--- src/rtl/boot_rom_if.sv ---
`timescale 1ns/1ps
// boot_rom_if: req/gnt/rvalid bus slave in front of the boot ROM macro.
// Decodes the ROM window, drives the ROM port and returns 1-cycle read or error responses.
module boot_rom_if #(
  parameter int unsigned ROM_ADDR_WIDTH = 8,
  parameter logic [31:0] BASE_ADDR      = 32'h1A000000,
  parameter int unsigned INIT_CYCLES    = 2
) (
  input  logic                      clk,
  input  logic                      rst_n,
  input  logic                      data_req_i,
  output logic                      data_gnt_o,
  input  logic [31:0]               data_addr_i,
  input  logic                      data_we_i,
  input  logic [3:0]                data_be_i,
  input  logic [31:0]               data_wdata_i,
  output logic                      data_rvalid_o,
  output logic [31:0]               data_rdata_o,
  output logic                      data_err_o,
  output logic                      rom_cen_o,
  output logic [ROM_ADDR_WIDTH-1:0] rom_addr_o,
  input  logic [31:0]               rom_q_i,
  output logic [7:0]                err_count_o
);

  localparam int unsigned TAG_LSB   = ROM_ADDR_WIDTH + 2;
  localparam logic [3:0]  INIT_LAST = 4'(INIT_CYCLES - 1);

  typedef enum logic [0:0] {
    ST_INIT  = 1'b0,
    ST_READY = 1'b1
  } state_e;

  state_e     r_state;
  state_e     w_state_nxt;
  logic [3:0] r_init_cnt;
  logic [3:0] w_init_cnt_nxt;
  logic       r_rsp_valid;
  logic       r_rsp_err;
  logic [7:0] r_err_cnt;
  logic       w_hit;
  logic       w_gnt;
  logic       w_rom_rd;
  logic       w_err_rsp;
  logic       w_unused;

  assign w_hit     = (data_addr_i[31:TAG_LSB] == BASE_ADDR[31:TAG_LSB]);
  assign w_gnt     = (r_state == ST_READY) & data_req_i;
  assign w_rom_rd  = w_gnt & ~data_we_i & w_hit;
  assign w_err_rsp = w_gnt & (data_we_i | ~w_hit);

  // Byte enables, write data and the byte offset never influence a full-word ROM read.
  assign w_unused  = ^{data_be_i, data_wdata_i, data_addr_i[1:0]};

  assign data_gnt_o    = w_gnt;
  assign rom_cen_o     = ~w_rom_rd;
  assign rom_addr_o    = rst_n ? data_addr_i[TAG_LSB-1:2] : {ROM_ADDR_WIDTH{1'b0}};
  assign data_rvalid_o = r_rsp_valid;
  assign data_err_o    = r_rsp_valid & r_rsp_err;
  assign data_rdata_o  = (r_rsp_valid & ~r_rsp_err) ? rom_q_i : 32'h0000_0000;
  assign err_count_o   = r_err_cnt;

  // Next-state logic: count out the post-reset settle time, then serve requests forever.
  always_comb begin
    w_state_nxt    = r_state;
    w_init_cnt_nxt = r_init_cnt;
    case (r_state)
      ST_INIT: begin
        if (r_init_cnt == INIT_LAST) begin
          w_state_nxt = ST_READY;
        end else begin
          w_init_cnt_nxt = r_init_cnt + 4'd1;
        end
      end
      ST_READY: begin
        w_state_nxt = ST_READY;
      end
      default: begin
        w_state_nxt    = ST_INIT;
        w_init_cnt_nxt = 4'd0;
      end
    endcase
  end

  // State and init counter registers.
  always_ff @(posedge clk or negedge rst_n) begin
    if (!rst_n) begin
      r_state    <= ST_INIT;
      r_init_cnt <= 4'd0;
    end else begin
      r_state    <= w_state_nxt;
      r_init_cnt <= w_init_cnt_nxt;
    end
  end

  // Single response stage; the ROM data itself arrives on rom_q_i in the response cycle.
  always_ff @(posedge clk or negedge rst_n) begin
    if (!rst_n) begin
      r_rsp_valid <= 1'b0;
      r_rsp_err   <= 1'b0;
    end else begin
      r_rsp_valid <= w_gnt;
      r_rsp_err   <= w_err_rsp;
    end
  end

  // Saturating error counter, updated so the new value is visible with the error response.
  always_ff @(posedge clk or negedge rst_n) begin
    if (!rst_n) begin
      r_err_cnt <= 8'h00;
    end else if (w_err_rsp && (r_err_cnt != 8'hFF)) begin
      r_err_cnt <= r_err_cnt + 8'd1;
    end else begin
      r_err_cnt <= r_err_cnt;
    end
  end

endmodule

--- config.mk ---
export PLATFORM = asap7
export DESIGN_NAME = boot_rom_if
export DESIGN_NICKNAME = d
export VERILOG_FILES = /design/src/rtl/boot_rom_if.sv
export SDC_FILE = /design/constraint.sdc
export NUM_CORES = 1
export LEC_CHECK = 0
export ABC_AREA = 1
export BUFFER_PORTS_ARGS = -buffer_cell BUFx4_ASAP7_75t_R
export CAP_MARGIN = 20
export CORE_ASPECT_RATIO = 2
export CORE_MARGIN = 3
export CORE_UTILIZATION = 39
export CORNER = BC
export CTS_CLUSTER_SIZE = 24
export DETAILED_ROUTE_END_ITERATION = 12
export PLACE_DENSITY = 0.83
export REMOVE_ABC_BUFFERS = 1
export SYNTH_ARGS = -nofsm -noshare
export SYNTH_HDL_FRONTEND = slang
export SYNTH_SLANG_ARGS = --single-unit
--- constraint.sdc ---
# times in ps, capacitances in fF
create_clock -name clk -period 239 [get_ports clk]
set_clock_uncertainty 5 [all_clocks]
set_input_delay 0 -clock clk [delete_from_list [all_inputs] [get_ports clk]]
set_output_delay 0 -clock clk [all_outputs]
set_load 3 [all_outputs]
=== After elaboration in Yosys (flattened, before gate mapping) ===
Index checks and enable logic that the tools add are counted.

* $mul: 0
* Div/mod/pow operators: 0
* Reduce and logical (&&, ||, !) cells: 2
* Equality and inequality tests: 3
* Shifts and indexed selects: 0
* Muxes and demuxes: 4
* Order comparisons: 0
* Add/subtract/negate cells: 2
* Bitwise gates (word level): 13

{| class="wikitable"
|+ Operator list
! cell !! number
|-
| 32-bit 2-to-1 mux || 1
|-
| 22-bit by 19-bit equality test with 1-bit output, second input constant || 1
|-
| 8-bit by 1-bit adder with 8-bit output, second input constant || 1
|-
| 8-bit 2-to-1 mux || 1
|-
| 8-bit != test, second input constant || 1
|-
| 1-bit bitwise AND || 6
|-
| 1-bit NOT || 6
|-
| 4-bit by 1-bit adder with 4-bit output, second input constant || 1
|-
| 4-bit by 1-bit equality test with 1-bit output, second input constant || 1
|-
| 1-bit one-hot mux with 2 select lines || 1
|-
| 2-bit AND reduction || 1
|-
| 1-bit logical AND || 1
|-
| 1-bit 2-to-1 mux || 1
|-
| 1-bit bitwise OR || 1
|}

* Input bits: 104
* Register bits after elaboration: 15
* Memory bits (writable): 0
* ROM bits: 0
* Memories: 0
* Output and inout bits: 52
* Bits in latches: 0

=== Logic depth before layout (Yosys ltp) ===
Gate-level depths: netlist of the first run.

* Depth after elaboration: 5
* Gate-level depth with buffers: 9

=== Worst setup path before layout of the first run ===
Ideal clock, no wire load.

* Kind: reg-to-reg
* Start: register r_err_cnt[1], in the netlist err_count_o[1]
* End: register r_err_cnt[0], in the netlist err_count_o[0]
* Data required time: 219.0 ps
* Arrival time: 156.8 ps
* Library setup time: 15.0 ps
* Cell stages (with the launch flop): 7
* Buffers on the path: 0
* Setup slack: 62.2 ps
* Cell sequence: DFFASRHQNx1 -> NOR3x2 -> NAND3x2 -> NOR2x2 -> NAND2x2 -> AOI21x1 -> NOR2x2

* Longest elaborated chain between the ends: 2

{| class="wikitable"
|+ Ends and longest elaborated chain
! what !! RTL line !! RTL
|-
| start, declared || 40 || <nowiki>logic [7:0] r_err_cnt;</nowiki>
|-
| start signal, assigned || 112 || <nowiki>r_err_cnt <= r_err_cnt + 8'd1;</nowiki>
|-
| start signal, assigned || 114 || <nowiki>r_err_cnt <= r_err_cnt;</nowiki>
|-
| 8-bit != test || 111 || <nowiki>end else if (w_err_rsp && (r_err_cnt != 8'hFF)) begin</nowiki>
|-
| 1-bit logical AND || 111 ||
|}

No other way between the ends.
A chain may end at the register's enable or synchronous reset.

=== Final worst setup path of the first run ===
* Start: register r_err_cnt[0], in the netlist err_count_o[0]
* End: register r_err_cnt[2], in the netlist err_count_o[2]

* Longest elaborated chain between the ends: 2
* Elaborated cells between the ends (all ways): 3

{| class="wikitable"
|+ Ends and longest elaborated chain
! what
|-
| parallel branches: the longest is 2 deep, another holds 8-bit by 1-bit adder with 8-bit output
|}

Parallel ways; which one is timed is not known.

==> impl_metrics.ini, run 1 <==
[floorplan]
rows = 36
die_area_um2 = 179
die_w_um = 11.1
die_y_um = 16.2
ios = 156
core-area_um2 = 48.8
start_util_pct = 41.2

[timing]
hold_viol = 0
tightest_slew_ps = 69.4
slew_violations = 0
final.min_clock_period_ps = 191
hold_slack_ps = 6.64
tns_ps = 0
grt_setup_unrepaired = false
setup_viol = 0
relSlewSlack_pct = 78.3
fin_crit_sh_pct = 80.0
clock.fmax_mhz = 5230

[placement]
portBuffers = 117
dpl_cell_area_um2 = 34.3
gp_congestion = 0.475
place_hpwl_um = 697
dp.cells = 357

[run]
maxCapViolations = 0

[critical_path]
cp_max_fo = 6
rrSetupSlack_ps = 48
r2r_end = err_count_o[2]$_DFFE_PN0P_
crit_required_ps = 255
cp.arrival_ps = 207
crit_path_end_kind = flip-flop
critPathKind = reg -> reg
startpoint_type = flip-flop
crit_start = err_count_o[0]$_DFFE_PN0P_
critical_path.endpoint = err_count_o[2]$_DFFE_PN0P_
rr_startpoint = err_count_o[0]$_DFFE_PN0P_
r2r.worst_path.cells = 6

[final_layout]
area_growth_pct = 74.4
stdcell_count = 366
diodes = 0
finalNetCount = 399
final_common_cell = BUFx4
drive_gt1_share_pct = 56.1
utilization_pct = 71.9
final_cell_mix = BUFx4 (117), AND3x1 (32), NOR2x1 (19)
post-route-cell-area_um2 = 35.1

[grt]
use_m2_pct = 8.39
grt_pass1_wl_mm = 1.10
grt_use_total_pct = 5.00
m3_usage_pct = 7.47
grt.busiest_layer = M2
gr-usage-m4_pct = 7.13
grt_pass1_vias = 1738
grt_max_degree = 34
overflow = 0

[route]
drtAntennaViolNets = 0
wirelength_um = 759
drc = 0
viasPerCell = 5.04
vias = 1844
drt_iter0_markers = 4
wl_per_cell_um = 2.07
drt-pass1-iter-count = 2

[power_and_ir_drop]
peakVddDrop_mv = 9.08
p_leak_nw = 21.2
power_per_cell_area_mw_per_mm2 = 15700

[yosys]
synthCells = 160
synth_ff_type = DFFASRHQNx1
ys_ff_latch = 15
synth_warnings = 1
synth_top_area_cell = DFFASRHQNx1
synthArstFlopShare_pct = 100
synth-seq-area-share_pct = 28.2
synth_cell_types = 25
syn_area_per_cell_um2 = 0.126
synth_top_area_share_pct = 28.2
netlist_area_um2 = 20.1
synth.top_cells.by_area = DFFASRHQNx1 (28%), AND3x1 (14%), NOR2x1 (8.3%)

[clock_network]
cts_max_path_buffers = 2
clk_pin_slew_worst_paths_ps = 20
insertion_delay_ps = 32
numCtsBuffers = 3
cts.sink_count = 15
cts-root-buf = BUFx2
htree_levels = 1
cts_tree = done

[status]
status = finished, final reports clean

[worst_hold_path]
hold_class = in -> reg
==> cell type report <==
type	count	area, um2
sequential	15	5.69
fill	259	13.7
timing repair buffer	124	12.5
tap	72	2.10
inverter	20	1.04
clock buffer	4	0.452
multi-input combinational	116	12.7
tie	15	0.656
==> critical path: stages (launching register included) <==
cell and delay, ps:
DFFASRHQNx1 64, NOR3x2 24, NAND3x2 24, NOR2x2 14
NAND2x2 20, AOI21x1 16, NOR2x2 9
==> layer usage <==
layer	vias to the layer above	routed length [um]
M5	0	47
M4	26	217
M7	-	0
M3	136	267
M1	759	-
M2	923	226
M6	0	0
==> kinds of logic after synthesis <==
| logic type | count (synthesis) | synth area share [%] |
|---|---|---|
| compound gates | 15 | 8.33 |
| xor+xnor | 8 | 6.37 |
| buf+inv | 28 | 8.47 |
| flops | 15 | 28.2 |
| other cells | 1 | 0.217 |
| simple gates | 93 | 48.4 |
==> cell usage after synthesis, drive strengths merged, types with 6 or more instances <==
library cell,instances
AND2,11
AND3,32
AOI21,6
BUF,8
DFFASRHQN,15
INV,20
NAND2,14
NOR2,26
NOR3,7
OAI21,6
XOR2,7
==> per-stage QoR <==
step | setup WS [ps] | total power (W)
3_3_place_gp | 50.0 | 0.000478
5_1_grt | 39.4 | 0.000574
3_5_place_dp | 49.4 | 0.000481
6_report | 47.7 | 0.000553
2_1_floorplan | 58.9 | 0.000362
4_1_cts | 47.9 | 0.000558
==> where the power goes <==
part / switching (W) / internal, W
Sequential: 0.0000339 / 0.000113
Combinational: 0.000157 / 0.000173
Clock: 0.0000308 / 0.0000450
==> flip-flops by register name, summed over array words and instances (netlist names) <==
signal         flops
err_count_o        8
r_init_cnt         4
data_rvalid_o      1
r_rsp_err          1
r_state            1
==> worst min path at each step <==
stage	from	to	slack (ps)	cells past startpoint
floorplan	rst_n	data_rvalid_o$_DFF_PN0_	-22	0
global placement	rst_n	err_count_o[3]$_DFFE_PN0P_	3	1
detailed placement	rst_n	err_count_o[3]$_DFFE_PN0P_	3	1
CTS	data_req_i	data_rvalid_o$_DFF_PN0_	6	5
global route	data_req_i	data_rvalid_o$_DFF_PN0_	6	5
finish	data_req_i	data_rvalid_o$_DFF_PN0_	7	5
==> what timing repair did <==
action / CTS / global route
hold buffers: 5 / 0
endpoints found under the setup margin: 0 / 0
hold endpoints to repair: 16 / 0
setup buffers: 0 / 0
gates resized for setup: 0 / 0
No activity file was read; power rests on OpenSTA's default activity.
==> run 2, diff against run 1 <==
Clock period 239 ps to 180 ps, I/O delays scaled along.
==> run 2 against run 1 <==
First-iteration DRC count increased to 4.5 times the previous value. Global-route usage increased by 0.12 points. Sequential power increased by 29%. Total power increased by 30%. Register-to-register slack got worse by 43 ps. Combinational power increased by 40%. Worst setup slack got worse by 43 ps. Final cell count increased by 1.1%. Count of clock-buffer cells in the layout unchanged. Non-clock buffer count increased by 4. Via count decreased by 0.11%. Final area increased by 0.75%. Critical endpoint is now err_count_o[3]$_DFFE_PN0P_. Largest power group unchanged.
==> impl_metrics.ini, run 2 (same netlist as run 1, synthesis figures left out) <==
[status]
status = finished, final reports clean

[final_layout]
drive_gt1_share_pct = 56.7
finalNetCount = 403
fillerInstances = 289
final_cell_mix = BUFx4 (117), AND3x1 (32), NOR2x1 (19)
multi_input_area_um2 = 12.7
regArea_um2 = 5.69
stdcell_count = 370
diodes = 0
area_growth_pct = 75.7
final_common_cell = BUFx4
largest_reg_flops = 8

[floorplan]
die_y_um = 16.2
ios = 156
rows = 36
die_area_um2 = 179
core-area_um2 = 48.8
start_util_pct = 41.2
die_w_um = 11.1

[timing]
fin_crit_sh_pct = 97.5
relSlewSlack_pct = 78.6
tns_ps = 0
final.min_clock_period_ps = 175
hold_viol = 0
setup_viol = 0
clock.fmax_mhz = 5700
slew_violations = 0
tightest_slew_ps = 68.6

[critical_path]
r2r_end = err_count_o[3]$_DFFE_PN0P_
rr_startpoint = err_count_o[1]$_DFFE_PN0P_
cp_max_fo = 6
critPathKind = reg -> reg
cp.arrival_ps = 191
startpoint_type = flip-flop
rrSetupSlack_ps = 5
crit_required_ps = 195
r2r.worst_path.cells = 6
crit_path_end_kind = flip-flop

[route]
drtAntennaViolNets = 0
wirelength_um = 778
wl_m4_um = 213
wl_per_cell_um = 2.10
dr_wl_m3_um = 290
viasPerCell = 4.98
wl_m2_um = 231
drt-pass1-iter-count = 2
vias = 1842
drt_iter0_markers = 18
drc = 0

[grt]
grt_max_degree = 34
grt_pass1_wl_mm = 1.14
grt_pass1_vias = 1869
grt_use_total_pct = 5.13
overflow = 0

[placement]
portBuffers = 117
dp.cells = 360
gp_congestion = 0.471
place_hpwl_um = 716

[power_and_ir_drop]
power_per_cell_area_mw_per_mm2 = 20300
peakVddDrop_mv = 11.1
p_leak_nw = 21.6

[clock_network]
htree_levels = 1
clk_pin_slew_worst_paths_ps = 19
cts-root-buf = BUFx2
post_cts_resized = 0
numCtsBuffers = 3
cts.sink_count = 15
cts_max_path_buffers = 2
insertion_delay_ps = 31
cts_tree = done

[worst_hold_path]
hold_class = in -> reg
whs_path_depth = 5
holdCritStartpoint = data_req_i
whs_endpoint = data_rvalid_o$_DFF_PN0_

[run]
maxCapViolations = 0
==> run 2: cell types whose count changed in the layout (fill, tap and decap cells not counted) <==
cell    before  now
BUFx12       1    0
BUFx6f       0    1
BUFx3        2    6
==> run 2: critical path, cell delays in order, from the launching register on <==
cell and delay, ps:
DFFASRHQNx1 52, NOR3x2 21, NAND3x2 23, NOR2x2 13, NAND2x2 21, AOI21x1 17
NOR2x2 9
==> run 2: metal layers <==
layer | GRT usage, % | part of all wire [%]
M2 | 8.42 | 30
M5 | 2.26 | 5.5
M4 | 7.00 | 27
M3 | 8.24 | 37
M7 | 0 | 0
M6 | 0 | 0
==> run 2: stage by stage <==
| stage | total power (W) | setup slack, ps | area [um2] | hold WS (ps) | util, % |
|---|---|---|---|---|---|
| after floorplan | 0.000480 | -0.147 | 20.1 | -21.9 | - |
| after global placement | 0.000643 | 7.70 | 34.6 | 3.18 | 70.8 |
| after detailed placement | 0.000647 | 6.46 | 34.6 | 3.40 | 70.8 |
| after CTS | 0.000715 | 4.93 | 35.1 | 5.18 | 72.0 |
| after global routing | 0.000749 | -0.646 | 35.4 | 5.66 | 72.5 |
| final | 0.000719 | 4.59 | 35.4 | 5.87 | 72.5 |
==> run 2: layout make-up <==
class,instances,share of cell area [%]
Sequential cell,15,16.1
Clock buffer,4,0.824
Multi-Input combinational cell,116,35.9
Tap cell,72,5.94
Timing Repair Buffer,128,36.5
Inverter,20,2.93
Tie cell,15,1.85
==> run 2: worst max-delay path by stage <==
| stage | from | to | slack [ps] | cells after the start |
|---|---|---|---|---|
| 3_3_place_gp | err_count_o[0]$_DFFE_PN0P_ | err_count_o[3]$_DFFE_PN0P_ | 8 | 6 |
| 4_1_cts | err_count_o[0]$_DFFE_PN0P_ | err_count_o[6]$_DFFE_PN0P_ | 5 | 6 |
| 2_1_floorplan | err_count_o[0]$_DFFE_PN0P_ | err_count_o[0]$_DFFE_PN0P_ | -0.1 | 6 |
| 5_1_grt | err_count_o[1]$_DFFE_PN0P_ | err_count_o[6]$_DFFE_PN0P_ | -0.6 | 6 |
| 6_report | err_count_o[1]$_DFFE_PN0P_ | err_count_o[3]$_DFFE_PN0P_ | 5 | 6 |
| 3_5_place_dp | err_count_o[0]$_DFFE_PN0P_ | err_count_o[3]$_DFFE_PN0P_ | 6 | 6 |
==> run 2: repair_timing <==
action | 4_1_cts | 5_1_grt
endpoints found under the hold margin | 16 | 0
setup buffers | 0 | 2
hold buffers | 4 | 0
setup endpoints to repair | 0 | 6
==> run 2: power breakdown <==
part           switching (W)  leakage, nW  internal (W)
Sequential         0.0000395         1.73      0.000150
Clock              0.0000372        0.174     0.0000296
Combinational       0.000218         19.7      0.000245
==> run 3, diff against run 2 <==
==> constraint.sdc (replaced) <==
# times in ps, capacitances in fF
create_clock -name clk -period 180 [get_ports clk]
set_clock_uncertainty 5 [all_clocks]
set_input_delay 27 -clock clk [delete_from_list [all_inputs] [get_ports clk]]
set_output_delay 27 -clock clk [all_outputs]
set_load 3 [all_outputs]
==> run 3 against run 2 <==
Via count shrank 0.81%. Highest routed layer unchanged. Critical endpoint is now data_rdata_o[0]. Global-route usage hardly changed. Largest cell class unchanged. Critical path depth shrank 2.
==> impl_metrics.ini, run 3 (same netlist as run 1, synthesis figures left out) <==
[status]
status = finished, final reports clean

[placement]
place_hpwl_um = 706
portBuffers = 117
gp_congestion = 0.469

[route]
vias = 1827
wl_m4_um = 209
drt-pass1-iter-count = 4
wl_m2_um = 239
wirelength_um = 768
dr_wl_m3_um = 271
drt_iter0_markers = 12
wl_per_cell_um = 2.08
viasPerCell = 4.94
drc = 0
drtAntennaViolNets = 0
dr.max_layer_used = M5

[power_and_ir_drop]
power_per_cell_area_mw_per_mm2 = 19900
peakVddDrop_mv = 11.8
p_leak_nw = 22.3

[final_layout]
finalNetCount = 403
drive_gt1_share_pct = 57.0
final_common_cell = BUFx4
largest_reg_flops = 8
final_cell_mix = BUFx4 (84), BUFx4f (33), AND3x1 (32), NOR2x1 (19)
area_growth_pct = 78.6
diodes = 0
utilization_pct = 73.7

[clock_network]
numCtsBuffers = 3
clk_pin_slew_worst_paths_ps = 20
cts-root-buf = BUFx2
insertion_delay_ps = 32
cts_tree = done
cts_max_path_buffers = 2
htree_levels = 1
cts.sink_count = 15

[timing]
hold_viol = 0
grt_setup_unrepaired = true
relSlewSlack_pct = 78.4
slew_violations = 0
setup_viol = 0
clock.fmax_mhz = 5570
fin_crit_sh_pct = 99.7
hold_slack_ps = 1.34
tightest_slew_ps = 69.0
final.min_clock_period_ps = 179

[grt]
grt_max_degree = 24
grt_use_total_pct = 5.13
grt_pass1_vias = 1852
overflow = 0
grt_pass1_wl_mm = 1.14

[worst_hold_path]
hold_class = in -> async

[floorplan]
die_y_um = 16.2
core-area_um2 = 48.8
die_area_um2 = 179
die_w_um = 11.1
start_util_pct = 41.2
ios = 156
rows = 36

[critical_path]
startpoint_type = flip-flop
critPathKind = reg -> out
cp.arrival_ps = 147
crit_required_ps = 148
cp_max_fo = 17
crit_path_end_kind = output port

[run]
maxCapViolations = 0
run 3: layout make-up:
| type | count | area, um2 |
|---|---|---|
| inverter | 20 | 1.05 |
| timing repair buffer | 128 | 13.5 |
| multi-input combinational | 116 | 12.7 |
| tap | 72 | 2.10 |
| clock buffer | 4 | 0.292 |
| fill | 249 | 12.8 |
| sequential | 15 | 5.69 |
| tie | 15 | 0.656 |
run 3: power by group:
part | total [W] | internal (W) | switching (W)
clock network | 0.0000692 | 0.0000296 | 0.0000396
registers | 0.000190 | 0.000150 | 0.0000396
logic | 0.000456 | 0.000238 | 0.000218
run 3: worst max-delay path, cell delays in order, from the launching register on:
cell	delay, ps
DFFASRHQNx1	47
INVx2	12
BUFx6f	18
AND3x1	21
BUFx4f	15
run 3: through the flow:
step	instances	worst slack [ps]	area, um2	power (W)	TNS [ps]
after floorplan	166	-4.82	20.1	0.000480	-155
after CTS	370	-1.17	36.0	0.000721	-3.36
final	370	0.621	36.0	0.000715	0
after global routing	370	-6.51	36.0	0.000742	-140
after global placement	361	6.68	34.7	0.000644	0
after detailed placement	361	5.29	34.7	0.000649	0
run 3: metal layers:
| metal | up-vias | global-route usage [%] |
|---|---|---|
| M1 | 767 | - |
| M2 | 889 | 8.85 |
| M3 | 142 | 7.96 |
| M4 | 29 | 6.75 |
| M5 | 0 | 2.37 |
| M6 | 0 | 0 |
| M7 | - | 0 |
run 3: path summary, 6_finish.rpt:
check / startpoint / slack (ps) / to / cells after the start
setup / recovery: data_rvalid_o$_DFF_PN0_ / 0.6 / data_rdata_o[0] / 4
hold / removal: rst_n / 1 / err_count_o[3]$_DFFE_PN0P_ / 2
setup reg to reg: err_count_o[1]$_DFFE_PN0P_ / 5 / err_count_o[6]$_DFFE_PN0P_ / 6
hold reg to reg: r_init_cnt[1]$_DFFE_PN0P_ / 48 / r_state$_DFF_PN0_ / 2
max in group asynchronous: rst_n / 152 / r_init_cnt[2]$_DFFE_PN0P_ / 2
min in group clk: data_req_i / 20 / data_rvalid_o$_DFF_PN0_ / 4
run 3: repair_timing:
| action | 4_1_cts | 5_1_grt |
|---|---|---|
| hold buffers | 1 | 0 |
| cloned | 1 | 0 |
| gates resized for setup | 36 | 1 |
| endpoints found under the setup margin | 33 | 33 |
| setup buffers | 3 | 0 |
| endpoints found under the hold margin | 15 | 0 |
| pin swaps | 31 | 1 |
